--- src/rtl/id_ex_register.sv ---
// ID/EX pipeline register with load-use hazard detection.
// Captures decode control and datapath fields for the execute stage,
// inserts a bubble on a load-use hazard or a MEM-stage flush, and keeps
// a saturating count of bubbles for the debug unit.
module id_ex_register #(
    parameter int NB_DATA       = 32,
    parameter int NB_REG        = 5,
    parameter int NB_CTRL_EX    = 6,
    parameter int NB_CTRL_M     = 9,
    parameter int NB_CTRL_WB    = 2,
    parameter int NB_BUBBLE_CNT = 16
) (
    input  logic                     i_clk,
    input  logic                     i_rst,
    input  logic                     i_enable,
    input  logic                     i_flush,
    input  logic [NB_CTRL_WB-1:0]    i_ctrl_wb_bus,
    input  logic [NB_CTRL_M-1:0]     i_ctrl_mem_bus,
    input  logic [NB_CTRL_EX-1:0]    i_ctrl_exc_bus,
    input  logic [NB_DATA-1:0]       i_pc_plus4,
    input  logic [NB_DATA-1:0]       i_read_data_1,
    input  logic [NB_DATA-1:0]       i_read_data_2,
    input  logic [NB_DATA-1:0]       i_sign_ext,
    input  logic [NB_REG-1:0]        i_rs,
    input  logic [NB_REG-1:0]        i_rt,
    input  logic [NB_REG-1:0]        i_rd,
    input  logic [NB_REG-1:0]        i_shamt,
    output logic [NB_CTRL_WB-1:0]    o_ctrl_wb_bus,
    output logic [NB_CTRL_M-1:0]     o_ctrl_mem_bus,
    output logic [NB_CTRL_EX-1:0]    o_ctrl_exc_bus,
    output logic [NB_DATA-1:0]       o_pc_plus4,
    output logic [NB_DATA-1:0]       o_read_data_1,
    output logic [NB_DATA-1:0]       o_read_data_2,
    output logic [NB_DATA-1:0]       o_sign_ext,
    output logic [NB_REG-1:0]        o_rs,
    output logic [NB_REG-1:0]        o_rt,
    output logic [NB_REG-1:0]        o_rd,
    output logic [NB_REG-1:0]        o_shamt,
    output logic                     o_stall,
    output logic [NB_BUBBLE_CNT-1:0] o_bubble_count
);

    logic [NB_CTRL_WB-1:0]    ctrl_wb_p1;
    logic [NB_CTRL_M-1:0]     ctrl_mem_p1;
    logic [NB_CTRL_EX-1:0]    ctrl_exc_p1;
    logic [NB_DATA-1:0]       pc_plus4_p1;
    logic [NB_DATA-1:0]       read_data_1_p1;
    logic [NB_DATA-1:0]       read_data_2_p1;
    logic [NB_DATA-1:0]       sign_ext_p1;
    logic [NB_REG-1:0]        rs_p1;
    logic [NB_REG-1:0]        rt_p1;
    logic [NB_REG-1:0]        rd_p1;
    logic [NB_REG-1:0]        shamt_p1;
    logic [NB_BUBBLE_CNT-1:0] bubble_cnt;
    logic                     hazard;
    logic                     bubble;

    // Increment that sticks at all-ones instead of wrapping.
    function automatic logic [NB_BUBBLE_CNT-1:0] sat_inc(input logic [NB_BUBBLE_CNT-1:0] val);
        if (&val) begin
            sat_inc = val;
        end else begin
            sat_inc = val + 1'b1;
        end
    endfunction

    // Load in EX (MemtoReg and MemRead both set; MemtoReg excludes BEQ)
    // whose target is read by the instruction in ID. A flush overrides it.
    always_comb begin
        hazard = 1'b0;
        bubble = 1'b0;
        if (ctrl_wb_p1[0] && ctrl_mem_p1[1] && (rt_p1 != '0) &&
            ((rt_p1 == i_rs) || (rt_p1 == i_rt))) begin
            hazard = !i_flush;
        end
        bubble = i_flush || hazard;
    end

    // ---- ID -> EX stage boundary ----
    // Flush clears everything, a stall zeroes only the control buses,
    // otherwise every decode field is captured.
    always_ff @(posedge i_clk or negedge i_rst) begin
        if (!i_rst) begin
            ctrl_wb_p1     <= '0;
            ctrl_mem_p1    <= '0;
            ctrl_exc_p1    <= '0;
            pc_plus4_p1    <= '0;
            read_data_1_p1 <= '0;
            read_data_2_p1 <= '0;
            sign_ext_p1    <= '0;
            rs_p1          <= '0;
            rt_p1          <= '0;
            rd_p1          <= '0;
            shamt_p1       <= '0;
            bubble_cnt     <= '0;
        end else if (i_enable) begin
            if (i_flush) begin
                ctrl_wb_p1     <= '0;
                ctrl_mem_p1    <= '0;
                ctrl_exc_p1    <= '0;
                pc_plus4_p1    <= '0;
                read_data_1_p1 <= '0;
                read_data_2_p1 <= '0;
                sign_ext_p1    <= '0;
                rs_p1          <= '0;
                rt_p1          <= '0;
                rd_p1          <= '0;
                shamt_p1       <= '0;
            end else begin
                ctrl_wb_p1     <= hazard ? '0 : i_ctrl_wb_bus;
                ctrl_mem_p1    <= hazard ? '0 : i_ctrl_mem_bus;
                ctrl_exc_p1    <= hazard ? '0 : i_ctrl_exc_bus;
                pc_plus4_p1    <= i_pc_plus4;
                read_data_1_p1 <= i_read_data_1;
                read_data_2_p1 <= i_read_data_2;
                sign_ext_p1    <= i_sign_ext;
                rs_p1          <= i_rs;
                rt_p1          <= i_rt;
                rd_p1          <= i_rd;
                shamt_p1       <= i_shamt;
            end
            if (bubble) begin
                bubble_cnt <= sat_inc(bubble_cnt);
            end
        end
    end

    assign o_ctrl_wb_bus  = ctrl_wb_p1;
    assign o_ctrl_mem_bus = ctrl_mem_p1;
    assign o_ctrl_exc_bus = ctrl_exc_p1;
    assign o_pc_plus4     = pc_plus4_p1;
    assign o_read_data_1  = read_data_1_p1;
    assign o_read_data_2  = read_data_2_p1;
    assign o_sign_ext     = sign_ext_p1;
    assign o_rs           = rs_p1;
    assign o_rt           = rt_p1;
    assign o_rd           = rd_p1;
    assign o_shamt        = shamt_p1;
    assign o_stall        = hazard;
    assign o_bubble_count = bubble_cnt;

endmodule

--- config.mk ---
export PLATFORM = ihp-sg13g2
export DESIGN_NAME = id_ex_register
export DESIGN_NICKNAME = d
export VERILOG_FILES = /design/src/rtl/id_ex_register.sv
export SDC_FILE = /design/constraint.sdc
export NUM_CORES = 1
export LEC_CHECK = 0
export BUFFER_PORTS_ARGS = -buffer_cell sg13g2_buf_4
export CORE_MARGIN = 24
export CORE_UTILIZATION = 44
export DETAILED_ROUTE_END_ITERATION = 12
export GPL_ROUTABILITY_DRIVEN = 1
export PLACE_DENSITY = 0.83
export SYNTH_ARGS = -nofsm -noshare
export SYNTH_HDL_FRONTEND = slang
export SYNTH_SLANG_ARGS = --single-unit
--- constraint.sdc ---
create_clock -name i_clk -period 2.2 [get_ports i_clk]
set_input_delay 0.44 -clock i_clk [delete_from_list [all_inputs] [get_ports i_clk]]
set_output_delay 0.44 -clock i_clk [all_outputs]
set_load 0.02 [all_outputs]
--- ihp-sg13g2_excerpts/config.mk ---
# Some lines of ihp-sg13g2/config.mk
# The design's config.mk overrides what is set with ?=.
export DONT_USE_CELLS += \
sg13g2_lgcp_1 \
sg13g2_sighold \
sg13g2_slgcp_1 \
sg13g2_dfrbp_2
export IO_PLACER_V ?= Metal2
export IO_PLACER_H ?= Metal3
export CORE_MARGIN ?= 17.5
export PLACE_DENSITY ?= 0.65
export MIN_ROUTING_LAYER    ?= Metal2
export MAX_ROUTING_LAYER    ?= Metal5
--- ihp-sg13g2_excerpts/tech.lef ---
# Some lines of ihp-sg13g2/lef/sg13g2_tech.lef
LAYER Metal1
  TYPE ROUTING ;
  DIRECTION HORIZONTAL ;
  PITCH 0.42 ;
  WIDTH 0.16 ;
END Metal1
LAYER Metal2
  TYPE ROUTING ;
  DIRECTION VERTICAL ;
  PITCH 0.48 ;
  WIDTH 0.20 ;
END Metal2
LAYER Metal3
  TYPE ROUTING ;
  DIRECTION HORIZONTAL ;
  PITCH 0.42 ;
  WIDTH 0.20 ;
END Metal3
LAYER Metal4
  TYPE ROUTING ;
  DIRECTION VERTICAL ;
  PITCH 0.48 ;
  WIDTH 0.20 ;
END Metal4
LAYER Metal5
  TYPE ROUTING ;
  DIRECTION HORIZONTAL ;
  PITCH 0.42 ;
  WIDTH 0.20 ;
END Metal5
# Some lines of ihp-sg13g2/lef/sg13g2_stdcell.lef
SITE CoreSite
  CLASS CORE ;
  SIZE 0.48 BY 3.78 ;
END CoreSite
--- ihp-sg13g2_excerpts/setRC.tcl ---
# Some lines of ihp-sg13g2/setRC.tcl
# Resistance in kohm and capacitance in pF, per um of wire. Final timing uses extracted values instead.
set_layer_rc -layer Metal2 -resistance 2.53519E-03 -capacitance 1.69121E-04
set_layer_rc -layer Metal3 -resistance 1.54329E-03 -capacitance 1.82832E-04
set_layer_rc -layer Metal4 -resistance 6.31424E-04 -capacitance 1.66454E-04
set_layer_rc -layer Metal5 -resistance 6.84051E-04 -capacitance 8.57431E-05
set_wire_rc -signal -resistance 2.07259E-03 -capacitance 1.73072E-04
set_wire_rc -clock -resistance 2.48603E-03 -capacitance 1.44812E-04
--- ihp-sg13g2_excerpts/cells.lib ---
/* Excerpt of the cell library that the flow read, with its values unchanged. It holds, for a
   selection of cell families, the type with the most total area after synthesis of run 1. It also
   covers part of the worst setup path after layout of run 1. Some of that path's arcs have their
   delay table, in full. The other tables are samples, cut to their first index points. Other cells,
   attributes and tables are omitted. */
/* ihp-sg13g2/lib/sg13g2_stdcell_typ_1p20V_25C.lib */
library (sg13g2_stdcell_typ_1p20V_25C) {
  delay_model : table_lookup;
  capacitive_load_unit (1,pf);
  leakage_power_unit : "1pW";
  time_unit : "1ns";
  voltage_unit : "1V";
  input_threshold_pct_fall : 50;
  input_threshold_pct_rise : 50;
  nom_temperature : 25;
  nom_voltage : 1.2;
  output_threshold_pct_fall : 50;
  output_threshold_pct_rise : 50;
  slew_lower_threshold_pct_fall : 20;
  slew_lower_threshold_pct_rise : 20;
  slew_upper_threshold_pct_fall : 80;
  slew_upper_threshold_pct_rise : 80;
  operating_conditions (sg13g2_stdcell_typ_1p20V_25C) {
    process : 1;
    temperature : 25;
    voltage : 1.2;
  }
  power_lut_template (POWER_7x7ds1) {
    variable_1 : input_transition_time;
    variable_2 : total_output_net_capacitance;
  }
  lu_table_template (TIMING_DELAY_7x7ds1) {
    variable_1 : input_net_transition;
    variable_2 : total_output_net_capacitance;
  }
  power_lut_template (passive_POWER_7x1ds1) {
    variable_1 : input_transition_time;
  }
  cell (sg13g2_a21o_1) {
    area : 12.7008;
    cell_leakage_power : 158.296;
    pin (X) {
      direction : "output";
      function : "((A1*A2)+B1)";
      internal_power () {
        related_pin : "B1";
        rise_power (POWER_7x7ds1) {
          index_1 ("0.0186, 0.0966");
          index_2 ("0.001, 0.0234, 0.039");
          values ( \
            "0.0061412, 0.0065501, 0.00655151", \
            "0.00579136, 0.00613839, 0.00627015" \
          );
        }
      }
    }
    pin (A1) {
      direction : "input";
      capacitance : 0.00271758;
      rise_capacitance : 0.00270998;
      fall_capacitance : 0.00272519;
    }
    pin (A2) {
      direction : "input";
      capacitance : 0.00280734;
      rise_capacitance : 0.00285139;
      fall_capacitance : 0.00276328;
    }
    pin (B1) {
      direction : "input";
      capacitance : 0.00263163;
      rise_capacitance : 0.00269596;
      fall_capacitance : 0.00256731;
    }
  }
  cell (sg13g2_and3_1) {
    area : 12.7008;
    cell_leakage_power : 146.662;
    pin (X) {
      direction : "output";
      function : "(A*B*C)";
    }
    pin (A) {
      direction : "input";
      capacitance : 0.00253572;
      rise_capacitance : 0.0025286;
      fall_capacitance : 0.00254283;
    }
    pin (B) {
      direction : "input";
      capacitance : 0.00251441;
      rise_capacitance : 0.00255653;
      fall_capacitance : 0.00247229;
    }
    pin (C) {
      direction : "input";
      capacitance : 0.00252248;
      rise_capacitance : 0.00257661;
      fall_capacitance : 0.00246835;
    }
  }
  cell (sg13g2_buf_1) {
    area : 7.2576;
    cell_leakage_power : 110.317;
    pin (X) {
      direction : "output";
      function : "A";
    }
    pin (A) {
      direction : "input";
      capacitance : 0.00226339;
      rise_capacitance : 0.00229273;
      fall_capacitance : 0.00223405;
    }
  }
  cell (sg13g2_buf_4) {
    area : 14.5152;
    pin (X) {
      direction : "output";
      function : "A";
      timing () {
        related_pin : "A";
        timing_sense : positive_unate;
        timing_type : combinational;
        cell_rise (TIMING_DELAY_7x7ds1) {
          index_1 ("0.0186, 0.0966, 0.174, 0.3294, 0.6408, 1.263, 2.5074");
          index_2 ("0.001, 0.0936, 0.156, 0.2592, 0.432, 0.72, 1.2");
          values ( \
            "0.0708627, 0.146472, 0.190494, 0.262318, 0.382614, 0.582578, 0.915767", \
            "0.112562, 0.189354, 0.233147, 0.305124, 0.425221, 0.625319, 0.958699", \
            "0.142069, 0.221334, 0.264958, 0.336668, 0.456993, 0.657009, 0.989728", \
            "0.186016, 0.270647, 0.313167, 0.384914, 0.504516, 0.704125, 1.03711", \
            "0.250398, 0.343617, 0.387176, 0.458528, 0.576566, 0.774763, 1.10751", \
            "0.343592, 0.452729, 0.497676, 0.567669, 0.685707, 0.882699, 1.21466", \
            "0.476174, 0.609273, 0.659483, 0.731131, 0.84833, 1.04444, 1.3752" \
          );
        }
      }
    }
    pin (A) {
      direction : "input";
      capacitance : 0.00370215;
      rise_capacitance : 0.0038592;
      fall_capacitance : 0.00354511;
    }
  }
  cell (sg13g2_dfrbpq_1) {
    area : 48.9888;
    cell_leakage_power : 510.516;
    pin (Q) {
      direction : "output";
      function : "IQ";
    }
    pin (CLK) {
      direction : "input";
      capacitance : 0.00276968;
      rise_capacitance : 0.00296935;
      fall_capacitance : 0.00253673;
      internal_power () {
        rise_power (passive_POWER_7x1ds1) {
          index_1 ("0.0186, 0.0966, 0.174");
          values ( \
            "0.0110468, 0.0106605, 0.0106869" \
          );
        }
      }
    }
    pin (D) {
      direction : "input";
      capacitance : 0.00141962;
      rise_capacitance : 0.00140953;
      fall_capacitance : 0.00142972;
    }
    pin (RESET_B) {
      direction : "input";
      capacitance : 0.00508666;
      rise_capacitance : 0.00509659;
      fall_capacitance : 0.00507838;
    }
    ff (IQ,IQN) {
      clear : "RESET_B'";
      clocked_on : "CLK";
      next_state : "D";
    }
  }
  cell (sg13g2_nor2_1) {
    area : 7.2576;
    pin (Y) {
      direction : "output";
      function : "!(A+B)";
      timing () {
        related_pin : "A";
        timing_sense : negative_unate;
        timing_type : combinational;
        cell_rise (TIMING_DELAY_7x7ds1) {
          index_1 ("0.0186, 0.0966, 0.174, 0.3294, 0.6408, 1.263, 2.5074");
          index_2 ("0.001, 0.0234, 0.039, 0.0648, 0.108, 0.18, 0.3");
          values ( \
            "0.0419479, 0.172917, 0.262696, 0.410879, 0.65908, 1.07259, 1.76256", \
            "0.0656106, 0.20404, 0.294121, 0.442904, 0.691418, 1.10509, 1.79543", \
            "0.078468, 0.231196, 0.322426, 0.471306, 0.720053, 1.13415, 1.82326", \
            "0.0942048, 0.278964, 0.376611, 0.528871, 0.778382, 1.19248, 1.88214", \
            "0.113173, 0.354733, 0.468592, 0.635964, 0.89528, 1.31255, 2.0027", \
            "0.138483, 0.462657, 0.607311, 0.806095, 1.09842, 1.54006, 2.23976", \
            "0.171975, 0.607649, 0.801928, 1.06065, 1.41535, 1.92632, 2.68189" \
          );
        }
      }
    }
    pin (A) {
      direction : "input";
      capacitance : 0.00304068;
      rise_capacitance : 0.00301218;
      fall_capacitance : 0.00306918;
    }
    pin (B) {
      direction : "input";
      capacitance : 0.00291906;
      rise_capacitance : 0.00299277;
      fall_capacitance : 0.00284534;
    }
  }
}
**Word level (Yosys, flattened, before mapping)**

Cells that the tools add are included.

- Word-level logic and storage cells: 40
- Memory bits (writable): 0
- Output and inout port bits: 182
- Input port bits: 169
- Memories: 0
- ROM bits: 0
- Latch bits: 0
- Bits in registers: 181

- Div/mod/pow operators: 0
- Mux-type cells: 15
- Reduce and logical (&&, ||, !) cells: 9
- $add $sub $neg: 1
- $mul: 0
- Order comparisons: 0
- Equal/unequal tests: 2
- Bitwise logic cells: 1
- Shift operators: 0

Operators with widths:

| operator | number |
|---|---|
| 32-bit two-way mux | 4 |
| 5-bit two-way mux | 4 |
| 9-bit two-way mux | 2 |
| 16-bit by 1-bit adder with 16-bit output (second input constant) | 1 |
| 16-bit AND reduction | 1 |
| 6-bit two-way mux | 2 |
| 5-bit == test | 2 |
| 5-bit nonzero test | 1 |
| 2-bit two-way mux | 2 |
| 1-bit logical AND | 3 |
| 3-bit AND reduction | 1 |
| 1-bit logical OR | 2 |
| 1-bit zero test | 1 |
| 1-bit two-way mux | 1 |
| 1-bit NOT | 1 |

**Depth between registers and ports, before layout**

Gate-level depths: netlist of run 1.

- Depth in word-level cells: 6
- Depth in mapped cells: 8
- Gate-level depth less buffers: 6

**Worst setup path after synthesis of run 1**

No wires, ideal clock.

- Kind: input -> register
- Start: input port i_rt[1]
- End: register bubble_cnt[5] (netlist: o_bubble_count[5])
- Cell stages on the path: 8
- Arrival: 1.264 ns
- Data required time: 2.075 ns
- Path buffers: 2
- Setup slack: 0.812 ns
- Library setup time: 0.125 ns
- Cell sequence: xor2_1 > nor3_1 > a22oi_1 > o21ai_1 > buf_4 > buf_8 > nand4_1 > xnor2_1

- Word-level cells in the longest chain between the ends: 6

RTL lines:

| what | line | source |
|---|---|---|
| start: declaration | 25 | `input logic [NB_REG-1:0] i_rt,` |
| 5-bit == test | 73 | `((rt_p1 == i_rs) \|\| (rt_p1 == i_rt))) begin` |
| 1-bit logical OR | 73 |  |
| 1-bit logical AND | 72 | `if (ctrl_wb_p1[0] && ctrl_mem_p1[1] && (rt_p1 != '0) &&` |
| 1-bit two-way mux | 72 |  |
| 1-bit logical OR | 76 | `bubble = i_flush \|\| hazard;` |
| 3-bit AND reduction (no line) | -- |  |
| end signal: assignment | 123 | `bubble_cnt <= sat_inc(bubble_cnt);` |
| end: declaration | 54 | `logic [NB_BUBBLE_CNT-1:0] bubble_cnt;` |

Every way passes these cells.
A chain may end at the register's enable or synchronous reset.

**Worst setup path in the final report of run 1**

- Start: register rt_p1[4] (netlist: o_rt[4])
- End: output port o_stall

- Word-level cells in the longest chain between the ends: 4
- Elaborated cells on any way between the ends: 7
- Those cells by class: 2 x eq/ne; 1 x mux; 4 x reduce/logical

RTL lines:

| what | line | source |
|---|---|---|
| start: declaration | 51 | `logic [NB_REG-1:0] rt_p1;` |
| start signal: assignment | 118 | `rt_p1 <= i_rt;` |
| 5-bit == test or 5-bit nonzero test (tied branches) | 73, 72 |  |
| 1-bit logical OR or 1-bit logical AND (tied branches) | 73, 72 |  |
| 1-bit logical AND (*) | 72 |  |
| 1-bit two-way mux (*) | 72 |  |
| end: declaration | 39 | `output logic o_stall,` |

Mark *: on every way between the ends. The rest lies on a longest branch, timed or not.

**Use of the excerpt's cells after synthesis of run 1**

Instances and area:

| cell type | number | area of all instances (um^2) |
|---|---|---|
| dfrbpq_1 | 181 | 8867.0 |
| a21o_1 | 159 | 2019.4 |
| and3_1 | 145 | 1841.6 |
| buf_1 | 48 | 348.4 |
| nor2_1 | 5 | 36.3 |
| buf_4 | 2 | 29.0 |
| other types (21) | 104 | 1148.3 |
| all cells | 644 | 14289.9 |

**Slew, load and delay along the final worst setup path of run 1**

Extracted parasitics: loads include the wires, and delays are computed at the effective capacitance, not at the whole load.

- Kind: register -> output
- Clock arrival at the launching flip-flop: 0.3676 ns

Arc by arc:

| cell type | arc | edge in and out | input wire delay (ns) | input transition (ns) | load capacitance (pF) | arc delay (ns) |
|---|---|---|---|---|---|---|
| dfrbpq_1 | CLK to Q | rise to fall | 0.0000 | 0.0275 | 0.0292 | 0.2259 |
| xor2_1 | A to X | fall to fall | 0.0003 | 0.0951 | 0.0059 | 0.1296 |
| nor3_1 | A to Y | fall to rise | 0.0001 | 0.0637 | 0.0066 | 0.1413 |
| a22oi_1 | B1 to Y | rise to fall | 0.0001 | 0.1213 | 0.0098 | 0.1132 |
| nor2_1 | A to Y | fall to rise | 0.0001 | 0.0883 | 0.0058 | 0.0923 |
| buf_4 | A to X | rise to rise | 0.0001 | 0.0814 | 0.0269 | 0.1257 |

- Arrival: 1.1966 ns
- Data required time: 1.7600 ns
- Setup slack: 0.5634 ns

==> flow_summary.toml, run 1 <==
[run_status]
status = "complete, but fails checks"
violations = "fanout limit"

[synth]
syn_avg_cell_area_um2 = 22.19
yosysWarnings = 1
syn_inst = 644
synthFlopType = "dfrbpq_1"
ys_seq_area_share_pct = 62.05
synth_area_leaders = "dfrbpq_1 (62%), a21o_1 (14%), and3_1 (13%)"
ys_ff_latch = 181
yosys.area.top_type = "dfrbpq_1"
synth_cell_types = 27
synth_top_area_share_pct = 62.05
synth_fp_nets = 813
synth.cell_area_mm2 = 0.01429

[power]
p_per_area_mw_per_mm2 = 432.1
power_mw = 9.202
pwr-share-seq_pct = 53.4
intPower_mw = 7.539
ir_drop_uv = 6077
p_switching_mw = 1.663
leakagePower_nw = 878.2
pwr-share-comb_pct = 11.7
switching_share_pct = 18.07
clockPowerShare_pct = 34.9

[global_route]
grt_max_degree = 17
grt_pass1_wl_um = 57620
grt_pass1_vias = 7194
grt_overflow = 0
grt_usage_pct = 9.950
antenna_found_initial = 0

[setup_path]
critical_path.max_fanout = 5
critical_path_class = "flip-flop to output port"
cp-end-kind = "output port"
r2r_slack_ps = 620
startpoint_type = "flip-flop"
critPathMaxStageDelay_ps = 230
worst_path_max_delay_cell = "dfrbpq_1"
crit_required_ps = 1760
rr_endpoint = "o_bubble_count[3]$_DFFE_PN0P_"
rr_worst_depth = 7
r2r_start = "o_rt[4]$_DFFE_PN0P_"
worstPathArrival_ps = 1200
worstPathCellList = "xor2_1, nor3_1, a22oi_1, nor2_1, buf_4"

[clock_network]
cts_root_buffer = "buf_8"
cts_sinks = 181
cts_tree = "done"
htreeDepth = 5
path_clk_slew_ps = 30
ctsHoldBuffers = 0
postCtsSetupBuffers = 0
clock_latency_ps = 370
cts_resized = 0
numCtsBuffers = 49
cts_buffer_depth = 3

[route]
vias_per_cell = 6.016
firstDrtPassIters = 4
post-route-drc-count = 0
wire_per_inst_um = 35.52
routed_wl_um = 39560
drt_iter0_drc = 299
vias = 6702
ant_nets = 0

[worst_hold_path]
hp-start = "i_read_data_2[31]"
hold_class = "input pin to flip-flop"
hold_end = "o_read_data_2[31]$_DFFE_PN0P_"
min_delay_path_depth = 3

[sta]
max_freq_ghz = 0.6110
drv_fanout = 1
report.final.slew_viol_count = 0
min_period_over_period_pct = 74.39
worst_pin_slew_ps = 334.5
timing.hold.ws_ps = 245.3
fin_setup_tns_ps = 0
setup_viol = 0
relSlewSlack_pct = 86.66
finalCriticalPeriod_ps = 1637
rsz0062_at_grt = "no"
fin_skew_ps = 3.476
hold_violations = 0

[finish]
fillers = 1426
drive_gt1_share_pct = 36.45
final_cell_count_no_fill = 1114
area_growth_syn_to_layout_pct = 49.02
layout_common_cells = "buf_4 (350), dfrbpq_1 (181), a21o_1 (159)"
fin_nets = 1274
n_antenna_cell = 0
final_util_pct = 66.59
final_common_cell = "buf_4"

[placed_design]
port_buffers = 350
dp.cells = 1054
gp_congestion = 0.6312
dp_hpwl_um = 32490

[floorplanning]
taps = 0
die_area_mm2 = 0.05208
io_pins = 351
chipHeight_um = 228.2
rows = 47
die_x_um = 228.2
coreArea_mm2 = 0.03198
start_util_pct = 44.69

[job]
drv_cap = 0
## logic make-up (layout without fill, tap and decap cells)
family / Yosys count / after routing / share of synthesized area, %
buffers and inverters: 66 / 536 / 3.784
AO/OA/AOI/OAI: 170 / 170 / 14.92
multiplexers: 2 / 2 / 0.2539
flip-flops: 181 / 181 / 62.05
AND/OR/NAND/NOR: 203 / 203 / 16.76
XOR/XNOR: 22 / 22 / 2.235
## power groups by stage
| stage | clock, mW | sequential (mW) | combinational (mW) |
|---|---|---|---|
| global placement | 0 | 4.94 | 1.07 |
| floorplan | 0 | 5.07 | 0.267 |
| detailed placement | 0 | 4.95 | 1.08 |
| CTS | 3.24 | 4.91 | 1.09 |
| finish | 3.21 | 4.91 | 1.08 |
| global route | 3.40 | 4.93 | 1.15 |
## area by class of cell
| cell class | instances | area, um^2 | share of cell area, % |
|---|---|---|---|
| Inverter | 11 | 59.88 | 0.2812 |
| Sequential cell | 181 | 8867 | 41.64 |
| Timing Repair Buffer | 465 | 5922 | 27.81 |
| Clock buffer | 49 | 1504 | 7.063 |
| Multi-Input combinational cell | 397 | 4883 | 22.93 |
| Clock inverter | 11 | 59.88 | 0.2812 |
## worst max path at each step
| stage | startpoint | to | slack [ps] | depth (start not counted) |
|---|---|---|---|---|
| global placement | i_rs[4] | o_bubble_count[1]$_DFFE_PN0P_ | 420 | 8 |
| CTS | o_rt[4]$_DFFE_PN0P_ | o_stall | 530 | 5 |
| detailed placement | i_rs[4] | o_bubble_count[1]$_DFFE_PN0P_ | 400 | 8 |
| global route | o_rt[4]$_DFFE_PN0P_ | o_stall | 430 | 5 |
| finish | o_rt[4]$_DFFE_PN0P_ | o_stall | 560 | 5 |
| floorplan | i_rt[1] | o_bubble_count[5]$_DFFE_PN0P_ | 810 | 8 |
## cells in the mapped netlist, types with 2 or more instances
master	number
and2_1	4
nand3_1	7
o21ai_1	3
a21o_1	159
inv_1	11
nor2_1	5
nor3_1	3
dfrbpq_1	181
buf_1	48
and3_1	145
nand4_1	12
buf_4	2
nand2_1	3
a22oi_1	7
buf_8	4
mux2_1	2
nor2b_1	18
xnor2_1	12
xor2_1	10
## stage by stage
stage / setup slack [ps] / area, um^2
after global placement: 422.8 / 19730
final: 563.4 / 21300
after floorplan: 811.6 / 14290
after CTS: 527.7 / 21300
after detailed placement: 400.6 / 19730
after global routing: 433.7 / 21300
## worst max-delay path, delay by kind of cell, from the launching register on
kind | cells | cell delay, ps
AOI/OAI and AO/OA | 1 | 110
and+or+nand+nor | 2 | 230
buffers and inverters | 1 | 130
DFF | 1 | 230
xor gates and xnor gates | 1 | 130
## registers in the layout (all words and copies together), names as in the netlist
name / count
o_sign_ext: 32
o_bubble_count: 16
o_shamt: 5
o_ctrl_wb_bus: 2
o_pc_plus4: 32
o_read_data_1: 32
o_rs: 5
o_rd: 5
o_ctrl_exc_bus: 6
o_ctrl_mem_bus: 9
o_read_data_2: 32
o_rt: 5
## per-layer routing
layer / GRT usage, % / routed length (um) / vias to the layer above
Metal5: 0 / 24 / -
Metal2: 25.42 / 21410 / 3195
Metal1: - / - / 3373
Metal3: 15.25 / 17170 / 128
Metal4: 0.2288 / 963 / 6
Note: power is estimated with default switching activity, not from simulation.
==> run 2: changes to the inputs <==
--- a/config.mk
+++ b/config.mk
@@ -5,12 +5,13 @@
 export SDC_FILE = /design/constraint.sdc
 export NUM_CORES = 1
 export LEC_CHECK = 0
+export ABC_AREA = 1
 export BUFFER_PORTS_ARGS = -buffer_cell sg13g2_buf_4
 export CORE_MARGIN = 24
 export CORE_UTILIZATION = 44
 export DETAILED_ROUTE_END_ITERATION = 12
 export GPL_ROUTABILITY_DRIVEN = 1
-export PLACE_DENSITY = 0.83
+export PLACE_DENSITY = 0.84
 export SYNTH_ARGS = -nofsm -noshare
 export SYNTH_HDL_FRONTEND = slang
 export SYNTH_SLANG_ARGS = --single-unit
==> constraint.sdc (replaced) <==
create_clock -name i_clk -period 1.59 [get_ports i_clk]
set_input_delay 0.318 -clock i_clk [delete_from_list [all_inputs] [get_ports i_clk]]
set_output_delay 0.318 -clock i_clk [all_outputs]
set_load 0.02 [all_outputs]
==> run 2 against run 1 <==
Against the previous run: the run ends with fanout limit, setup timing unresolved; power rose by 38%; clock skew barely moved; cell area rose by 0.31%; final cell count rose by 20%; non-clock buffer count rose by 14; sequential share of layout area fell by 0.076 points; synthesized cell count rose by 30%; critical path depth rose by 2; die area fell by 1.9%; wire length fell by 0.65%; critical path type unchanged.
==> flow_summary.toml, run 2 <==
[floorplanning]
chipHeight_um = 226.0
start_util_pct = 45.14
coreArea_mm2 = 0.03088
rows = 46
io_pins = 351
die_x_um = 226.0
die_area_mm2 = 0.05107
taps = 0

[synth]
synth_most_common_cell = "nand2_1"
synth_area_leaders = "dfrbpq_1 (64%), o21ai_1 (11%), nand2_1 (9.8%)"
synth.cell_area_mm2 = 0.01394
syn_avg_cell_area_um2 = 16.60
syn_inst = 840
synth_cell_types = 21
yosysWarnings = 1
ys_top_cells_by_count = "nand2_1 (188), dfrbpq_1 (181), inv_1 (178)"
synthFlopType = "dfrbpq_1"
synth_top_area_share_pct = 63.61
synth_fp_nets = 1009
ys_seq_area_share_pct = 63.61
yosys.area.top_type = "dfrbpq_1"
ys_ff_latch = 181

[power]
p_per_area_mw_per_mm2 = 593.7
ir_drop_uv = 9945
leakagePower_nw = 807.4

[clock_network]
cts_buffer_depth = 3
cts_sinks = 181
cts_tree = "done"
htreeDepth = 5
numCtsBuffers = 49
clock_latency_ps = 370
ctsHoldBuffers = 0
cts_root_buffer = "buf_8"
path_clk_slew_ps = 30

[route]
routed_wl_um = 39310
post-route-drc-count = 0
vias_per_cell = 5.325
wire_per_inst_um = 29.36
metal2Wirelength_um = 19970
vias = 7130
metal3_length_um = 18620
ant_nets = 0
firstDrtPassIters = 4
drt_iter0_drc = 302
dr_wl_metal4_um = 715
top_layer = "Metal4"

[placed_design]
pre_cts_ws_ps = -67.92
dp_hpwl_um = 32200
gp_congestion = 0.6310
port_buffers = 350

[setup_path]
crit_required_ps = 1270
cp-end-kind = "output port"
critical_path.max_fanout = 5
critical_path_class = "flip-flop to output port"
startpoint_type = "flip-flop"
worstPathArrival_ps = 1300

[sta]
rsz0062_at_grt = "yes"
drv_fanout = 1
worst_pin_slew_ps = 242.0
setup_viol = 1
min_period_over_period_pct = 101.5
fin_skew_ps = 3.463
fin_setup_tns_ps = -23.45
report.final.slew_viol_count = 0
relSlewSlack_pct = 90.35
setup_slack_ps = -23.45
finalCriticalPeriod_ps = 1613
max_freq_ghz = 0.6198
hold_violations = 0

[finish]
n_antenna_cell = 0
fillers = 1360
final_common_cell = "buf_4"
fin_nets = 1499
drive_gt1_share_pct = 34.73
layout_common_cells = "buf_4 (351), inv_1 (186), nand2_1 (182)"
area_growth_syn_to_layout_pct = 53.23

[global_route]
grt_pass1_vias = 7330
antenna_found_initial = 0
grt_overflow = 0
grt_pass1_wl_um = 57000
grt_usage_pct = 9.987
grt_max_degree = 17

[job]
drv_cap = 0

[run_status]
violations = "fanout limit, setup timing"
status = "complete, but fails checks"

[worst_hold_path]
hold_class = "input pin to flip-flop"
-- run 2: cell types whose count changed after synthesis, moves of 11 or more --
cell / before / now
nand2_1: 3 / 188
and3_1: 145 / 0
nor2b_1: 18 / 5
buf_1: 48 / 36
inv_1: 11 / 178
o21ai_1: 3 / 169
nand2_2: 0 / 22
a21o_1: 159 / 0
nand3_1: 7 / 18
-- run 2: final cells by class --
cell class | instances | area [um^2] | share of cell area (%)
Clock inverter | 11 | 59.88 | 0.2803
Clock buffer | 49 | 1504 | 7.042
Multi-Input combinational cell | 440 | 3799 | 17.79
Inverter | 179 | 988.8 | 4.629
Timing Repair Buffer | 479 | 6131 | 28.70
Sequential cell | 181 | 8878 | 41.56
-- run 2: critical path, cell delays in order, from the launching register on --
cell and delay [ps]:
dfrbpq_1 240, xnor2_1 130, nand4_1 200, o21ai_1 80, nand2_1 80, buf_2 100, inv_4 30, buf_8 70
-- run 2: kinds of logic after synthesis --
family | Yosys count | synth area share [%]
simple gates | 256 | 14.59
compound gates | 174 | 11.34
flops | 181 | 63.61
xor+xnor | 10 | 1.041
buf+inv | 219 | 9.423
-- run 2: worst paths after layout --
kind | from | to | slack (ps) | cells after the start
max reg2reg | o_rt[1]$_DFFE_PN0P_ | o_bubble_count[2]$_DFFE_PN0P_ | 70 | 12
min reg2reg | o_shamt[4]$_DFFE_PN0P_ | o_shamt[4]$_DFFE_PN0P_ | 290 | 2
max in group asynchronous | i_rst | o_pc_plus4[3]$_DFFE_PN0P_ | 880 | 3
max | o_rt[1]$_DFFE_PN0P_ | o_stall | -20 | 7
min in group asynchronous | i_rst | o_read_data_1[16]$_DFFE_PN0P_ | 350 | 2
min | i_read_data_2[8] | o_read_data_2[8]$_DFFE_PN0P_ | 110 | 3
-- run 2: repair_timing --
action | CTS | global route
pin swaps | 5 | 15
resized for setup | 10 | 19
setup buffers | 8 | 15
setup endpoints to repair | 5 | 17
-- run 2: power by group --
part	internal (mW)	switching, mW
Combinational	0.739	0.777
Clock	3.00	1.43
Sequential	6.60	0.137
Total	10.3	2.34
-- run 2: per-layer routing --
metal | up-vias | track usage (%)
Metal3 | 126 | 16.79
Metal5 | - | 0
Metal4 | 0 | 0.1455
Metal2 | 3287 | 23.71
Metal1 | 3717 | -
-- run 2: stage by stage --
stage	power [mW]	std cells	cell area (um^2)	util, %	hold WS, ps
floorplan	7.311	840	13950	-	317.8
global placement	8.219	1258	19500	63.14	280.8
detailed placement	8.256	1258	19500	63.14	284.5
CTS	12.70	1326	21170	68.54	84.73
global route	13.05	1339	21360	69.17	84.66
finish	12.68	1339	21360	69.17	111.2
==> run 3: changes to the inputs <==
--- a/config.mk
+++ b/config.mk
@@ -7,7 +7,7 @@
 export LEC_CHECK = 0
 export ABC_AREA = 1
 export BUFFER_PORTS_ARGS = -buffer_cell sg13g2_buf_4
-export CORE_MARGIN = 24
+export CORE_MARGIN = 22
 export CORE_UTILIZATION = 44
 export DETAILED_ROUTE_END_ITERATION = 12
 export GPL_ROUTABILITY_DRIVEN = 1
==> run 3 against run 2 <==
Against the previous run: the run still ends with fanout limit, setup timing unresolved; sequential power about the same; power increased by 0.36%; wire length decreased by 1.3%; first-iteration DRC count increased by 4.3%; fmax decreased by 0.45%; register-to-register slack about the same; setup slack got worse by 7.3 ps; largest power group unchanged.
==> flow_summary.toml, run 3 (synthesis gave the netlist of run 2 again) <==
[run_status]
status = "complete, but fails checks"
violations = "fanout limit, setup timing"

[power]
ir_drop_uv = 9144
clockPowerShare_pct = 34.9
pwr-share-seq_pct = 53.1
switching_share_pct = 18.44
intPower_mw = 10.38
p_switching_mw = 2.347
p_per_area_mw_per_mm2 = 591.8
leakagePower_nw = 799.0
pwr-share-comb_pct = 12.0
power_mw = 12.73

[route]
metal3_length_um = 17650
top_layer = "Metal4"
firstDrtPassIters = 5
routed_wl_um = 38800
drt_iter0_drc = 315
wire_per_inst_um = 28.83
vias_per_cell = 5.281
metal2Wirelength_um = 20260
post-route-drc-count = 0
ant_nets = 0
dr_wl_metal4_um = 886
vias = 7108

[clock_network]
cts_tree = "done"
clock_latency_ps = 370
cts_sinks = 181
htreeDepth = 5
cts_root_buffer = "buf_8"
cts_buffer_depth = 3
path_clk_slew_ps = 30
ctsHoldBuffers = 0
numCtsBuffers = 49

[finish]
layout_common_cells = "buf_4 (351), inv_1 (186), nand2_1 (184)"
fin_nets = 1506
seqCellArea_mm2 = 0.008883
area_growth_syn_to_layout_pct = 54.29
n_antenna_cell = 0
fillers = 1365
final_cell_count_no_fill = 1346
multi_input_area_mm2 = 0.003796
drive_gt1_share_pct = 35.44
final_util_pct = 69.65
final_common_cell = "buf_4"

[setup_path]
critical_path_class = "flip-flop to output port"
cp-end-kind = "output port"
worstSetupStartpoint = "o_rt[2]$_DFFE_PN0P_"
startpoint_type = "flip-flop"
critPathMaxStageDelay_ps = 190
crit_required_ps = 1270
worst_path_max_delay_cell = "dfrbpq_2"
crit_buf_inv = 3
worstPathCellList = "xor2_1, nor3_2, nand4_1, o21ai_1, nand2_1, buf_2, inv_2, buf_8"
worstPathArrival_ps = 1300
cp_top_family = "simple AND/OR/NAND/NOR gates"
r2r_start = "o_bubble_count[1]$_DFFE_PN0P_"
critical_path.max_fanout = 2

[placed_design]
gp_congestion = 0.6207
dp_hpwl_um = 31530
dp.cells = 1255
port_buffers = 350

[floorplanning]
die_x_um = 222.0
start_util_pct = 45.14
coreArea_mm2 = 0.03088
rows = 46
chipHeight_um = 222.0
io_pins = 351
die_area_mm2 = 0.04928
taps = 0

[sta]
relSlewSlack_pct = 84.79
setup_slack_ps = -30.76
report.final.slew_viol_count = 0
hold_violations = 0
setup_viol = 1
min_period_over_period_pct = 101.9
finalCriticalPeriod_ps = 1621
rsz0062_at_grt = "yes"
fin_skew_ps = 6.120
worst_pin_slew_ps = 381.3
max_freq_ghz = 0.6170
drv_fanout = 1

[global_route]
grt_max_degree = 17
antenna_found_initial = 0
grt_usage_pct = 10.26
grt_pass1_vias = 7328
grt_overflow = 0
grt_pass1_wl_um = 55950

[worst_hold_path]
hp-start = "i_read_data_1[8]"
hold_class = "input pin to flip-flop"

[job]
drv_cap = 0
## run 3: cell count changes in the layout (fill, tap and decap cells not counted), sizes merged
cell,before,now
buf,528,535
## run 3: worst min-delay path, delay by kind of cell
kind,cells,cell delay (ps)
buffers and inverters,1,60
AO/OA/AOI/OAI,1,40
AND/OR/NAND/NOR,1,40
## run 3: final cells by class
class	instances	area share (%)
Clock inverter	11	0.2784
Inverter	179	4.614
Timing Repair Buffer	486	29.16
Clock buffer	49	6.993
Multi-Input combinational cell	440	17.65
Sequential cell	181	41.30
## run 3: final timing paths
check / end / slack, ps / cells past startpoint
worst max-delay path: o_stall / -30 / 8
worst min-delay path: o_read_data_1[8]$_DFFE_PN0P_ / 110 / 3
worst max register to register: o_bubble_count[2]$_DFFE_PN0P_ / 70 / 18
worst min register to register: o_read_data_1[1]$_DFFE_PN0P_ / 290 / 2
max in group asynchronous: o_read_data_1[23]$_DFFE_PN0P_ / 890 / 3
min in group asynchronous: o_ctrl_mem_bus[4]$_DFFE_PN0P_ / 180 / 1
## run 3: power groups by stage
stage | sequential, mW | combinational, mW | clock (mW)
floorplan | 6.98 | 0.331 | 0
global placement | 6.79 | 1.43 | 0
detailed placement | 6.81 | 1.45 | 0
CTS | 6.76 | 1.47 | 4.47
global route | 6.78 | 1.65 | 4.68
finish | 6.76 | 1.53 | 4.44
## run 3: stage by stage
step                worst slack, ps  hold slack, ps  setup TNS [ps]  instance area (um^2)
floorplan                     3.609           317.8               0                 13950
global placement              45.37           281.4               0                 19600
detailed placement           -12.59           283.5          -38.53                 19600
CTS                          -42.64           83.72          -42.64                 21250
global route                 -125.8           79.85          -264.0                 21510
finish                       -30.76           109.3          -30.76                 21510
## run 3: timing repair
item | 4_1_cts | 5_1_grt
cloned | 0 | 0
pin swaps | 3 | 15
endpoints found under the setup margin | 1 | 17
setup buffers | 7 | 26
resized for setup | 8 | 21
## run 3: layer usage
layer | vias up | track usage [%]
Metal4 | 0 | 0.1820
Metal5 | - | 0
Metal1 | 3723 | -
Metal3 | 135 | 16.58
Metal2 | 3250 | 25.26
